**src/rtl/hdlc_line_checker_pkg.sv**
```systemverilog
// Shared constants for the HDLC line checker: FSM state codes, sticky error
// bit positions and the flag octet from which the run-length limits derive.
package hdlc_chk_pkg;

    localparam logic [1:0] HUNT  = 2'd0;
    localparam logic [1:0] SYNC  = 2'd1;
    localparam logic [1:0] FRAME = 2'd2;

    localparam int ERR_ALIGN = 0;
    localparam int ERR_OVF   = 1;
    localparam int ERR_FLAG  = 2;
    localparam int ERR_ABORT = 3;
    localparam int ERR_W     = 4;

    localparam logic [7:0] FLAG_PATTERN = 8'h7E;
    // Ones inside a flag; one fewer is the stuffing threshold, one more an abort.
    localparam int FLAG_ONES = $countones(FLAG_PATTERN);
    // Counted bits of a closing flag (its 0111111 prefix) that precede the final zero.
    localparam int FLAG_PREFIX_BITS = FLAG_ONES + 1;

endpackage

```
**src/rtl/hdlc_line_checker_chan.sv**
```systemverilog
// One HDLC channel: flag/abort/idle hunting, zero destuffing, frame sizing,
// sticky errors and the fixed-latency cross-check of the DUT flag strobe.
module hdlc_chk_chan
    import hdlc_chk_pkg::*;
#(
    parameter int MAX_FRAME_BYTES = 128,
    parameter int IDLE_BITS       = 8,
    parameter int FLAG_LAT        = 2
) (
    input  logic             Clk,
    input  logic             Rst,
    input  logic             rx_i,
    input  logic             en_i,
    input  logic             dut_flag_i,
    input  logic             clr_err_i,
    output logic             flag_o,
    output logic             abort_o,
    output logic             idle_o,
    output logic             frame_end_o,
    output logic [7:0]       frame_size_o,
    output logic [ERR_W-1:0] err_o,
    output logic [ERR_W-1:0] err_evt_o
);

    // Bit counter must reach at least 256 bytes plus a flag so the reported
    // size can saturate at 255 instead of wrapping.
    localparam int MAXB     = (MAX_FRAME_BYTES > 255) ? MAX_FRAME_BYTES : 255;
    localparam int BC_W     = $clog2((MAXB + 2) * 8);
    localparam int BL_W     = $clog2(FLAG_LAT + 1);
    localparam logic [BC_W-1:0] BC_MAX    = '1;
    localparam logic [BC_W-1:0] PREFIX    = BC_W'(FLAG_PREFIX_BITS);
    // Payload is provably past the limit once this many bits are counted,
    // since at most a flag prefix of them can still belong to a closing flag.
    localparam logic [BC_W-1:0] OVF_BITS  = BC_W'((MAX_FRAME_BYTES + 1) * 8 + FLAG_PREFIX_BITS);
    localparam logic [2:0]      RUN_FLAG  = 3'(FLAG_ONES);
    localparam logic [2:0]      RUN_STUFF = 3'(FLAG_ONES - 1);
    localparam logic [3:0]      IDLE_HIT  = 4'(IDLE_BITS - 1);

    logic [1:0]          state_q, state_d;
    logic [2:0]          ones_q, ones_d;
    logic [3:0]          idle_cnt_q, idle_cnt_d;
    logic [BC_W-1:0]     bitcnt_q, bitcnt_d;
    logic                ovf_q, ovf_d;
    logic                flag_q, abort_q, idle_p_q, fend_q, fend_d;
    logic [7:0]          size_q, size_d;
    logic [ERR_W-1:0]    err_q, err_d, evt;
    logic [FLAG_LAT-1:0] fl_pipe_q;
    logic [BL_W-1:0]     blank_q;

    logic                is_flag, is_stuff, is_abort, is_idle;
    logic [BC_W-1:0]     payload;
    logic [BC_W-4:0]     pbytes;

    always_comb begin
        is_flag  = en_i && !rx_i && (ones_q == RUN_FLAG);
        is_stuff = en_i && !rx_i && (ones_q == RUN_STUFF);
        is_abort = en_i &&  rx_i && (ones_q == RUN_FLAG);
        is_idle  = en_i &&  rx_i && (idle_cnt_q == IDLE_HIT);

        // Shared-zero flags can close with fewer counted bits than a prefix.
        payload  = (bitcnt_q > PREFIX) ? (bitcnt_q - PREFIX) : '0;
        pbytes   = payload[BC_W-1:3];

        ones_d     = ones_q;
        idle_cnt_d = idle_cnt_q;
        if (en_i) begin
            ones_d     = !rx_i ? 3'd0 : ((ones_q == 3'd7) ? 3'd7 : ones_q + 3'd1);
            idle_cnt_d = !rx_i ? 4'd0 : ((idle_cnt_q == 4'hF) ? 4'hF : idle_cnt_q + 4'd1);
        end

        state_d  = state_q;
        bitcnt_d = bitcnt_q;
        ovf_d    = ovf_q;
        fend_d   = 1'b0;
        size_d   = size_q;
        evt      = '0;
        if (en_i) begin
            case (state_q)
                HUNT: if (is_flag) state_d = SYNC;
                SYNC: begin
                    if (is_abort) begin
                        state_d = HUNT;
                    end else if (!is_flag && !is_stuff) begin
                        state_d  = FRAME;
                        bitcnt_d = BC_W'(1);
                        ovf_d    = 1'b0;
                    end
                end
                FRAME: begin
                    if (is_abort) begin
                        state_d        = HUNT;
                        evt[ERR_ABORT] = 1'b1;
                    end else if (is_flag) begin
                        state_d = SYNC;
                        if (payload != '0) begin
                            fend_d         = 1'b1;
                            size_d         = (pbytes > (BC_W-3)'(255)) ? 8'hFF : pbytes[7:0];
                            evt[ERR_ALIGN] = |payload[2:0];
                        end
                    end else if (!is_stuff) begin
                        bitcnt_d = (bitcnt_q == BC_MAX) ? bitcnt_q : bitcnt_q + BC_W'(1);
                        if (!ovf_q && bitcnt_d >= OVF_BITS) begin
                            ovf_d        = 1'b1;
                            evt[ERR_OVF] = 1'b1;
                        end
                    end
                end
                default: state_d = HUNT;
            endcase
            if (is_idle) state_d = HUNT;
        end

        evt[ERR_FLAG] = (blank_q == '0) && (dut_flag_i != fl_pipe_q[FLAG_LAT-1]);
        // A fresh event outranks a simultaneous clear.
        err_d = (clr_err_i ? '0 : err_q) | evt;
    end

    always_ff @(posedge Clk) begin
        if (Rst) begin
            state_q    <= HUNT;
            ones_q     <= '0;
            idle_cnt_q <= '0;
            bitcnt_q   <= '0;
            ovf_q      <= 1'b0;
            flag_q     <= 1'b0;
            abort_q    <= 1'b0;
            idle_p_q   <= 1'b0;
            fend_q     <= 1'b0;
            size_q     <= '0;
            err_q      <= '0;
            fl_pipe_q  <= '0;
            blank_q    <= BL_W'(FLAG_LAT);
        end else begin
            state_q    <= state_d;
            ones_q     <= ones_d;
            idle_cnt_q <= idle_cnt_d;
            bitcnt_q   <= bitcnt_d;
            ovf_q      <= ovf_d;
            flag_q     <= is_flag;
            abort_q    <= is_abort;
            idle_p_q   <= is_idle;
            fend_q     <= fend_d;
            size_q     <= size_d;
            err_q      <= err_d;
            fl_pipe_q  <= FLAG_LAT'({fl_pipe_q, is_flag});
            blank_q    <= (blank_q != '0) ? blank_q - BL_W'(1) : '0;
        end
    end

    assign flag_o       = flag_q;
    assign abort_o      = abort_q;
    assign idle_o       = idle_p_q;
    assign frame_end_o  = fend_q;
    assign frame_size_o = size_q;
    assign err_o        = err_q;
    assign err_evt_o    = evt;

endmodule

```
**config.mk**
```make
export PLATFORM = ihp-sg13g2
export DESIGN_NAME = hdlc_chk_chan
export DESIGN_NICKNAME = d
export VERILOG_FILES = /design/src/rtl/hdlc_line_checker_pkg.sv /design/src/rtl/hdlc_line_checker_chan.sv
export SDC_FILE = /design/constraint.sdc
export NUM_CORES = 1
export LEC_CHECK = 0
export BUFFER_PORTS_ARGS = -buffer_cell sg13g2_buf_2
export CORE_ASPECT_RATIO = 1.25
export CORE_MARGIN = 35
export CORE_UTILIZATION = 58
export DETAILED_ROUTE_END_ITERATION = 10
export PLACE_DENSITY = 0.86
export SYNTH_ARGS = -nofsm -noshare
export SYNTH_HDL_FRONTEND = slang
export SYNTH_SLANG_ARGS = --single-unit
```
**constraint.sdc**
```tcl
create_clock -name Clk -period 1.7 [get_ports Clk]
set_clock_uncertainty 0.1 [all_clocks]
set_input_delay 0.085 -clock Clk [delete_from_list [all_inputs] [get_ports Clk]]
set_output_delay 0.085 -clock Clk [all_outputs]
set_load 0.01 [all_outputs]
```
==> metrics.md, run 1 <==
| Metric | Value |
|---|---|
| Status | `finished, final reports clean` |
| Worst-Margin Slew | `0.397 ns` |
| Post-Syn Area | `4100 um2` |
| Clk pwr share | `23.9%` |
| Cts bufs inserted | `9` |
| CTS tree | `done` |
| DRT Pass-1 Iters | `4` |
| Overall power | `0.00180 W` |
| Hold EP | `err_o[0]` |
| Crit Path Class | `input port to output pin` |
| F_max | `639 MHz` |
| Post-layout minimum cycle time | `1.57 ns` |
| Latest clock arrival within the worst-skew pair | `0.23 ns` |
| RSZ-0062 raised after global routing | `false` |
| CP top delay family | `buffers and inverters` |
| Post-Syn Instances | `271` |
| Fraction of the cycle the final worst path needs | `92.1%` |
| Synth Register Bits | `41` |
| Post-synthesis sequential area ratio | `48.9%` |
| Final WL | `7250 um` |
| Clock root buffer | `buf_4` |
| Highest Signal Layer | `Metal4` |
| Final net count | `354` |
| CTS clock-pin slew for the worst setup and hold paths | `0.04 ns` |
| Worst path buffer plus inverter count | `5` |
| Antenna diodes | `0` |
| Logic pwr share | `3.1%` |
| Vias per Instance | `5.89` |
| Hold depth | `4` |
| Final hold vios | `0` |
| Fin util | `70.5%` |
| GR Overflow Total | `0` |
| Total GRT Usage | `4.30%` |
| Initial drt markers | `152` |
| Worst path cell trace | `dlygate4sd3_1 > buf_2 > buf_1 > nor2b_1 > nand4_1 > a21o_1 > nand2b_1 > inv_1 > buf_2` |
| Setup TNS | `0 ns` |
| Ys Warns | `1` |
| CP max FO | `8` |
| Mapped Avg Cell Area | `15.1 um2` |
| Biggest area consumer among synthesized cells | `dfrbpq_1` |
| WL Metal3 | `3070 um` |
| Remaining DRCs | `0` |
| WL Metal4 | `161 um` |
| Metal2 WL | `4020 um` |
| Worst Setup Start Kind | `input port` |
| Pins Over Slew Limit | `0` |
| FF-to-FF End | `bitcnt_q[2]` |
| Sw frac | `14.9%` |
| Req. time, crit path | `1.51 ns` |
| Vias in the first global route | `2023` |
| Routability cong. | `0.498` |
| Pint | `0.00153 W` |
| DIE AREA | `23800 um2` |
| Hold Crit Start | `clr_err_i` |
| Port Buf Inserts | `25` |
| Flop pwr share | `73.0%` |
| Setup Buffers After CTS | `0` |
| IO Pins | `26` |
| R2R cell count | `5` |
| Initial Util | `60.4%` |
| Layout cell share with drive strength beyond 1 | `10.2%` |
| Area contributors post-synth | `dfrbpq_1, a21oi_1, nor2_1` |
| N_taps | `0` |
| Crit path top cell by count | `buf_2` |
| Core area | `6790 um2` |
| Total number of vias | `2078` |
| Die W | `145 um` |
| Initial antenna violation count | `0` |
| Crit end category | `output pin` |
| Relative slew slack | `84.2%` |
| Max-fanout violation count | `0` |
| CP Data Arrival Time | `1.38 ns` |
| Number of max-cap violations | `0` |
| Netlist cell types | `28` |
| Synth top area share | `48.9%` |
| Synth-to-Final Area Change | `16.7%` |
| First-pass GRT wire length | `12000 um` |
| Routed Antenna Nets | `0` |
| Power density cells | `376 nW/um2` |
| Reg2reg setup slack | `0.20 ns` |
| Row Count | `24` |
| CTS Buffer Depth | `2` |
| Drt wl/cell | `20.5 um` |
| H-tree lvl count | `3` |
| Switching component of the power | `0.000267 W` |
| DIE HEIGHT | `164 um` |
| Worst ir drop on vdd | `0.00452 V` |
| Largest net degree at the start of global routing | `9` |
| Endpoints failing setup | `0` |
| Slowest stage delay, CP | `0.36 ns` |
| Hpwl dp | `5720 um` |
| R2r startpoint | `bitcnt_q[3]` |
| Static leakage | `146 nW` |
| Slowest cell on the critical path | `dlygate4sd3_1` |
| Num Clock Sinks | `41` |
| Placed Instances | `336` |
| Layout Cells excl Fill | `353` |
| Hold WC Path Type | `input port to flip-flop` |
[synth_stat cells]
| cell | instances |
|---|---|
| and4_1 | 1 |
| nor3_2 | 1 |
| tiehi | 1 |
| xnor2_1 | 7 |
| buf_1 | 9 |
| or2_1 | 4 |
| nand3_1 | 15 |
| nor3_1 | 16 |
| a221oi_1 | 10 |
| inv_1 | 24 |
| nand2b_1 | 3 |
| nor2b_1 | 9 |
| nand4_1 | 5 |
| buf_4 | 1 |
| a21o_1 | 9 |
| nor4_1 | 5 |
| dfrbpq_1 | 41 |
| or3_1 | 1 |
| a22oi_1 | 6 |
| nor2_1 | 26 |
| nand2_1 | 20 |
| a21oi_1 | 30 |
| xor2_1 | 1 |
| and2_1 | 5 |
| o21ai_1 | 14 |
| nor4_2 | 1 |
| buf_2 | 5 |
| and3_1 | 1 |
[cells by family after synthesis]
| group | count (synthesis) | synth area share (%) |
|---|---|---|
| DFF | 41 | 48.9 |
| AOI/OAI and AO/OA | 69 | 17.6 |
| and+or+nand+nor | 113 | 24.2 |
| buffers and inverters | 39 | 6.23 |
| other | 1 | 0.177 |
| xor gates and xnor gates | 8 | 2.83 |
[worst min-delay path, delay by kind of cell]
kind,cells,cell delay [ns]
buffers and inverters,2,0.11
AND/OR/NAND/NOR,1,0.04
AO/OA/AOI/OAI,1,0.06
[worst max path at each step]
| stage | start | to | slack, ns | cells after the start |
|---|---|---|---|---|
| 2_1_floorplan | bitcnt_q[3] | bitcnt_q[2] | 0.44 | 5 |
| 3_3_place_gp | state_q[1] | frame_size_o[1] | 0.29 | 5 |
| 3_5_place_dp | bitcnt_q[3] | bitcnt_q[2] | 0.23 | 5 |
| 4_1_cts | rx_i | err_evt_o[0] | 0.10 | 9 |
| 5_1_grt | rx_i | err_evt_o[0] | 0.001 | 9 |
| 6_report | rx_i | err_evt_o[0] | 0.13 | 9 |
[power by group through the flow]
stage	Sequential (W)	Clock, W	Combinational [W]
6_report	0.00131	0.000431	0.0000551
2_1_floorplan	0.00133	0	0.0000391
4_1_cts	0.00131	0.000444	0.0000534
5_1_grt	0.00131	0.000478	0.0000629
3_3_place_gp	0.00133	0	0.0000508
3_5_place_dp	0.00133	0	0.0000521
[layout by cell type (no fill, tap or decap), drive strengths merged, types with 6 or more instances in the layout]
master | netlist | final
a21oi | 30 | 30
nand2 | 20 | 20
tiehi | 1 | 41
o21ai | 14 | 14
inv | 24 | 31
a22oi | 6 | 6
xnor2 | 7 | 7
nor4 | 6 | 6
nor3 | 17 | 17
buf | 15 | 49
nand3 | 15 | 15
a221oi | 10 | 10
nor2 | 26 | 26
nor2b | 9 | 9
a21o | 9 | 9
dfrbpq | 41 | 41
[through the flow]
step	setup slack (ns)	hold slack, ns	cell area [um2]
after detailed placement	0.231	0.168	4600
after global placement	0.295	0.161	4600
final	0.134	0.00863	4790
after global routing	0.00136	0.0112	4790
after floorplan	0.435	0.101	4390
after CTS	0.104	0.000588	4790
[state kept, by name, summed over array words and instances (netlist names), 2 cells and up]
signal,flops
bitcnt_q,12
frame_size_o,8
err_o,4
idle_cnt_q,4
ones_q,3
blank_q,2
fl_pipe_q,2
state_q,2
[final cells by class]
| cell class | instances | area (um2) |
|---|---|---|
| clock buffer | 9 | 131 |
| clock inverter | 7 | 38.1 |
| fill | 322 | 2000 |
| inverter | 24 | 131 |
| multi-input combinational | 190 | 1830 |
| sequential | 41 | 2010 |
| tie | 41 | 298 |
| timing repair buffer | 41 | 352 |
[metal layers]
layer   track usage [%]  vias to the layer above
Metal5                0                        -
Metal4                0                        0
Metal3             6.36                       42
Metal2             11.5                      945
Metal1                -                     1091
[what timing repair did]
action,4_1_cts,5_1_grt
resized for setup,0,0
setup endpoints to repair,0,1
hold endpoints to repair,4,0
hold buffers,1,0
Note: power is estimated with default switching activity, not from simulation.
==> run 2: changes to the inputs <==
Settings changed: BUFFER_PORTS_ARGS -buffer_cell sg13g2_buf_2 to -buffer_cell sg13g2_buf_4.
==> run 2 against run 1 <==
Setup slack worse by 0.013 ns; non-clock buffer count is 1 higher; register-to-register slack hardly changed.
==> metrics.md, run 2 (synthesis results as in run 1) <==
| Metric | Value |
|---|---|
| F_max | `634 MHz` |
| Crit path top cell by count | `buf_4` |
| Drt wl/cell | `21.6 um` |
| Power density cells | `367 nW/um2` |
| Slowest cell on the critical path | `dlygate4sd3_1` |
| Reg2reg setup slack | `0.20 ns` |
| Initial drt markers | `109` |
| Pins Over Slew Limit | `0` |
| Worst path buffer plus inverter count | `5` |
| Crit Path Class | `input port to output pin` |
| Req. time, crit path | `1.51 ns` |
| Hold WC Path Type | `input port to flip-flop` |
| Antenna diodes | `0` |
| Relative slew slack | `85.1%` |
| Routability cong. | `0.502` |
| Worst Setup Slack, final | `0.122 ns` |
| H-tree lvl count | `3` |
| Endpoints failing setup | `0` |
| Setup TNS | `0 ns` |
| Pre-CTS worst setup slack | `0.250 ns` |
| GR Overflow Total | `0` |
| Worst-Margin Slew | `0.373 ns` |
| Final WL | `7650 um` |
| Number of max-cap violations | `0` |
| Largest Register | `bitcnt_q` |
| Hpwl dp | `5990 um` |
| Layout cell share with drive strength beyond 1 | `10.5%` |
| Row Count | `24` |
| Port Buf Inserts | `25` |
| CTS Buffer Depth | `2` |
| DIE HEIGHT | `164 um` |
| FILL cells | `328` |
| Worst path cell trace | `dlygate4sd3_1 > buf_4 > buf_1 > nor2b_1 > nand4_1 > a21o_2 > nand2b_1 > inv_1 > buf_4` |
| CP top delay family | `buffers and inverters` |
| Clock root buffer | `buf_4` |
| Worst Setup Start Kind | `input port` |
| Remaining DRCs | `0` |
| Core area | `6790 um2` |
| Status | `finished, final reports clean` |
| DRT Pass-1 Iters | `4` |
| Slowest stage delay, CP | `0.36 ns` |
| Fraction of the cycle the final worst path needs | `92.9%` |
| Cts bufs inserted | `9` |
| Num Clock Sinks | `41` |
| DIE AREA | `23800 um2` |
| CP max FO | `7` |
| Max-fanout violation count | `0` |
| Latest clock arrival within the worst-skew pair | `0.24 ns` |
| Routed Antenna Nets | `0` |
| Setup Buffers After CTS | `0` |
| Post-layout minimum cycle time | `1.58 ns` |
| Vias per Instance | `5.80` |
| Vias in the first global route | `2059` |
| Initial Util | `60.4%` |
| IO Pins | `26` |
| Total number of vias | `2053` |
| Commonest non-fill, non-tap cells in the layout | `dfrbpq_1, tiehi, buf_4` |
| Static leakage | `138 nW` |
| Largest register FFs | `12` |
| Total GRT Usage | `4.50%` |
| Final net count | `355` |
| Synth-to-Final Area Change | `20.5%` |
| Largest net degree at the start of global routing | `9` |
| Worst Hold Slack | `0.0192 ns` |
| Crit end category | `output pin` |
| N_taps | `0` |
| CTS clock-pin slew for the worst setup and hold paths | `0.04 ns` |
| RSZ-0062 raised after global routing | `false` |
| Worst ir drop on vdd | `0.00255 V` |
| Final hold vios | `0` |
| CTS tree | `done` |
| CP Data Arrival Time | `1.39 ns` |
| First-pass GRT wire length | `12400 um` |
| Initial antenna violation count | `0` |
| Die W | `145 um` |
## run 2: cell types whose count changed in the layout (fill, tap and decap cells not counted)
cell and delta:
buf_4 +25, a21o_2 +1, a21o_1 -1, dlygate4sd3_1 +1, buf_2 -25
## run 2: per-stage QoR
step | total power, W | area [um2] | util [%] | cells
5_1_grt | 0.00187 | 4940 | 72.8 | 354
6_report | 0.00181 | 4940 | 72.8 | 354
4_1_cts | 0.00182 | 4940 | 72.8 | 354
3_5_place_dp | 0.00139 | 4740 | 69.8 | 336
2_1_floorplan | 0.00137 | 4390 | - | 311
3_3_place_gp | 0.00139 | 4740 | 69.8 | 336
## run 2: timing repair
item	4_1_cts	5_1_grt
gates resized for setup	0	1
endpoints found under the hold margin	8	0
setup endpoints to repair	0	1
hold buffers	2	0
## run 2: final cells by class
class	count	area [um2]	share of cell area (%)
Timing Repair Buffer	42	504	10.2
Inverter	24	131	2.64
Tie cell	41	298	6.02
Clock buffer	9	131	2.64
Sequential cell	41	2010	40.6
Clock inverter	7	38.1	0.771
Multi-Input combinational cell	190	1830	37.1
## run 2: final timing paths
check	cells past startpoint	endpoint	start
min reg2reg	1	fl_pipe_q[1]	fl_pipe_q[0]
max reg2reg	5	bitcnt_q[2]	bitcnt_q[3]
max	9	err_evt_o[0]	rx_i
min	4	err_o[0]	clr_err_i
## run 2: worst register-to-register path, stage delays in order, from the launching register on
cell and delay (ns):
dfrbpq_1 0.26, nand4_1 0.25, or2_1 0.17, nor4_2 0.34, o21ai_1 0.15, a21oi_1 0.10
## run 2: where the power goes
| part | total (W) | switching, W | internal [W] |
|---|---|---|---|
| clock network | 0.000438 | 0.000231 | 0.000207 |
| registers | 0.00131 | 0.00000522 | 0.00131 |
| logic | 0.0000615 | 0.0000400 | 0.0000214 |
| total | 0.00181 | 0.000277 | 0.00154 |
## run 2: metal layers
layer / global-route usage (%) / part of all wire, % / vias to the layer above / routed length (um)
Metal5: 0 / 0 / - / 0
Metal2: 12.1 / 57 / 930 / 4360
Metal3: 6.55 / 42 / 28 / 3190
Metal4: 0 / 1.2 / 0 / 94
Metal1: - / - / 1095 / -
==> run 3: changes to the inputs <==
Settings changed: SETUP_SLACK_MARGIN set to 0.4.
==> run 3 against run 2 <==
Fmax increased by 15%; global-route usage increased by 0.34 points; clock power hardly changed; setup slack gained 0.21 ns; total power grew 0.29%; non-clock buffer count rose by 37; register-to-register slack gained 0.13 ns; clock-buffer cell count did not move; via count increased by 12%; sequential power hardly changed.
==> metrics.md, run 3 (synthesis results as in run 1) <==
| Metric | Value |
|---|---|
| Static leakage | `124 nW` |
| Largest Register | `bitcnt_q` |
| Initial antenna violation count | `0` |
| DIE HEIGHT | `164 um` |
| Remaining DRCs | `0` |
| Fin util | `78.3%` |
| Power density cells | `342 nW/um2` |
| Hpwl dp | `5990 um` |
| Sw frac | `15.3%` |
| CTS Buffer Depth | `2` |
| Clock root buffer | `buf_4` |
| Setup TNS | `0 ns` |
| Vias in the first global route | `2172` |
| Flop pwr share | `72.3%` |
| CTS tree | `done` |
| GR Overflow Total | `0` |
| Final hold vios | `0` |
| Core area | `6790 um2` |
| Largest net degree at the start of global routing | `9` |
| IO Pins | `26` |
| H-tree lvl count | `3` |
| Logic pwr share | `3.6%` |
| Placed cell areas | `4740 um2` |
| Hold EP | `err_o[0]` |
| Drt wl/cell | `22.3 um` |
| WL Metal4 | `423 um` |
| Hold Crit Start | `clr_err_i` |
| Layout cell share with drive strength beyond 1 | `16.6%` |
| Number of max-cap violations | `0` |
| Commonest non-fill, non-tap cells in the layout | `buf_1, tiehi, buf_4` |
| Total number of vias | `2306` |
| Routability cong. | `0.502` |
| Cts bufs inserted | `9` |
| Total GRT Usage | `4.83%` |
| Vias per Instance | `5.90` |
| Clk pwr share | `24.1%` |
| Worst-Margin Slew | `0.178 ns` |
| Hold WC Path Type | `input port to flip-flop` |
| Status | `finished, final reports clean` |
| Row Count | `24` |
| CP max FO | `5` |
| WL Metal3 | `3410 um` |
| Initial Util | `60.4%` |
| R2r startpoint | `ones_q[1]` |
| CTS clock-pin slew for the worst setup and hold paths | `0.04 ns` |
| Req. time, crit path | `1.70 ns` |
| Initial drt markers | `142` |
| DIE AREA | `23800 um2` |
| DRT Pass-1 Iters | `4` |
| FF-to-FF End | `frame_size_o[1]` |
| N_taps | `0` |
| First-pass GRT wire length | `13400 um` |
| Most common cell after layout, fill and taps aside | `buf_1` |
| Switching component of the power | `0.000278 W` |
| Port Buf Inserts | `25` |
| Largest register FFs | `12` |
| Hold depth | `4` |
| F_max | `729 MHz` |
| RSZ-0062 raised after global routing | `true` |
| Post-layout instance area | `5320 um2` |
| Relative slew slack | `92.9%` |
| Antenna diodes | `0` |
| Worst ir drop on vdd | `0.00173 V` |
| CP Data Arrival Time | `1.37 ns` |
| Latest clock arrival within the worst-skew pair | `0.24 ns` |
| Crit end category | `flip-flop` |
| Worst Setup Start Kind | `flip-flop` |
| Metal2 WL | `4870 um` |
| Final net count | `392` |
| Reg2reg setup slack | `0.33 ns` |
| Die W | `145 um` |
| Final WL | `8710 um` |
| Endpoints failing setup | `0` |
| Pins Over Slew Limit | `0` |
| Fraction of the cycle the final worst path needs | `80.7%` |
| Crit Path Class | `flip-flop to flip-flop` |
| Pint | `0.00154 W` |
| R2R cell count | `9` |
| Post-layout minimum cycle time | `1.37 ns` |
| Num Clock Sinks | `41` |
| Synth-to-Final Area Change | `29.7%` |
| Max-fanout violation count | `0` |
| Routed Antenna Nets | `0` |
run 3: changes by cell type in the layout (fill, tap and decap cells not counted), moves of 4 or more:
| cell | previous run | this run |
|---|---|---|
| buf_1 | 15 | 46 |
| dfrbpq_2 | 0 | 10 |
| dfrbpq_1 | 41 | 31 |
| buf_2 | 0 | 4 |
run 3: timing repair:
action / CTS / global route
gates resized for setup: 15 / 15
pin swaps: 8 / 7
endpoints found under the setup margin: 23 / 22
hold buffers: 2 / 0
endpoints found under the hold margin: 8 / 0
setup buffers: 23 / 14
run 3: layout make-up:
class / instances / area, um2
clock buffer: 9 / 131
clock inverter: 7 / 38.1
fill: 286 / 1470
inverter: 24 / 132
multi-input combinational: 190 / 1890
sequential: 41 / 2030
tie: 41 / 298
timing repair buffer: 79 / 804
run 3: worst max path at each step:
| stage | cells past startpoint | slack [ns] | endpoint | start |
|---|---|---|---|---|
| final | 9 | 0.33 | frame_size_o[1] | ones_q[1] |
| after global routing | 6 | 0.26 | err_evt_o[0] | ones_q[1] |
| after CTS | 6 | 0.39 | err_evt_o[0] | state_q[1] |
| after detailed placement | 5 | 0.25 | bitcnt_q[2] | bitcnt_q[3] |
| after global placement | 5 | 0.28 | frame_size_o[1] | state_q[1] |
| after floorplan | 5 | 0.44 | bitcnt_q[2] | bitcnt_q[3] |
run 3: critical path: stages (launching register included):
cell and delay (ns):
dfrbpq_2 0.21, nor2b_2 0.13, nand4_1 0.20, buf_1 0.11
buf_1 0.07, buf_1 0.06, buf_1 0.06, buf_2 0.08
a21oi_2 0.12, a221oi_1 0.10
run 3: power by group through the flow:
| stage | sequential (W) | clock [W] | combinational (W) |
|---|---|---|---|
| global route | 0.00131 | 0.000484 | 0.0000733 |
| floorplan | 0.00133 | 0 | 0.0000391 |
| CTS | 0.00132 | 0.000443 | 0.0000619 |
| finish | 0.00132 | 0.000438 | 0.0000659 |
| detailed placement | 0.00133 | 0 | 0.0000561 |
| global placement | 0.00133 | 0 | 0.0000547 |
run 3: metal layers:
| metal | track usage [%] | part of all wire (%) | vias up |
|---|---|---|---|
| Metal1 | - | - | 1169 |
| Metal2 | 13.3 | 56 | 1050 |
| Metal3 | 6.81 | 39 | 85 |
| Metal4 | 0 | 4.9 | 2 |
| Metal5 | 0 | 0.057 | - |
run 3: metrics by stage:
| stage | hold slack, ns | power [W] | cells | worst slack [ns] |
|---|---|---|---|---|
| floorplan | 0.101 | 0.00137 | 311 | 0.435 |
| global placement | 0.161 | 0.00139 | 336 | 0.281 |
| detailed placement | 0.166 | 0.00139 | 336 | 0.250 |
| CTS | 0.0187 | 0.00182 | 377 | 0.391 |
| global route | 0.00694 | 0.00187 | 391 | 0.255 |
| finish | 0.0176 | 0.00182 | 391 | 0.328 |
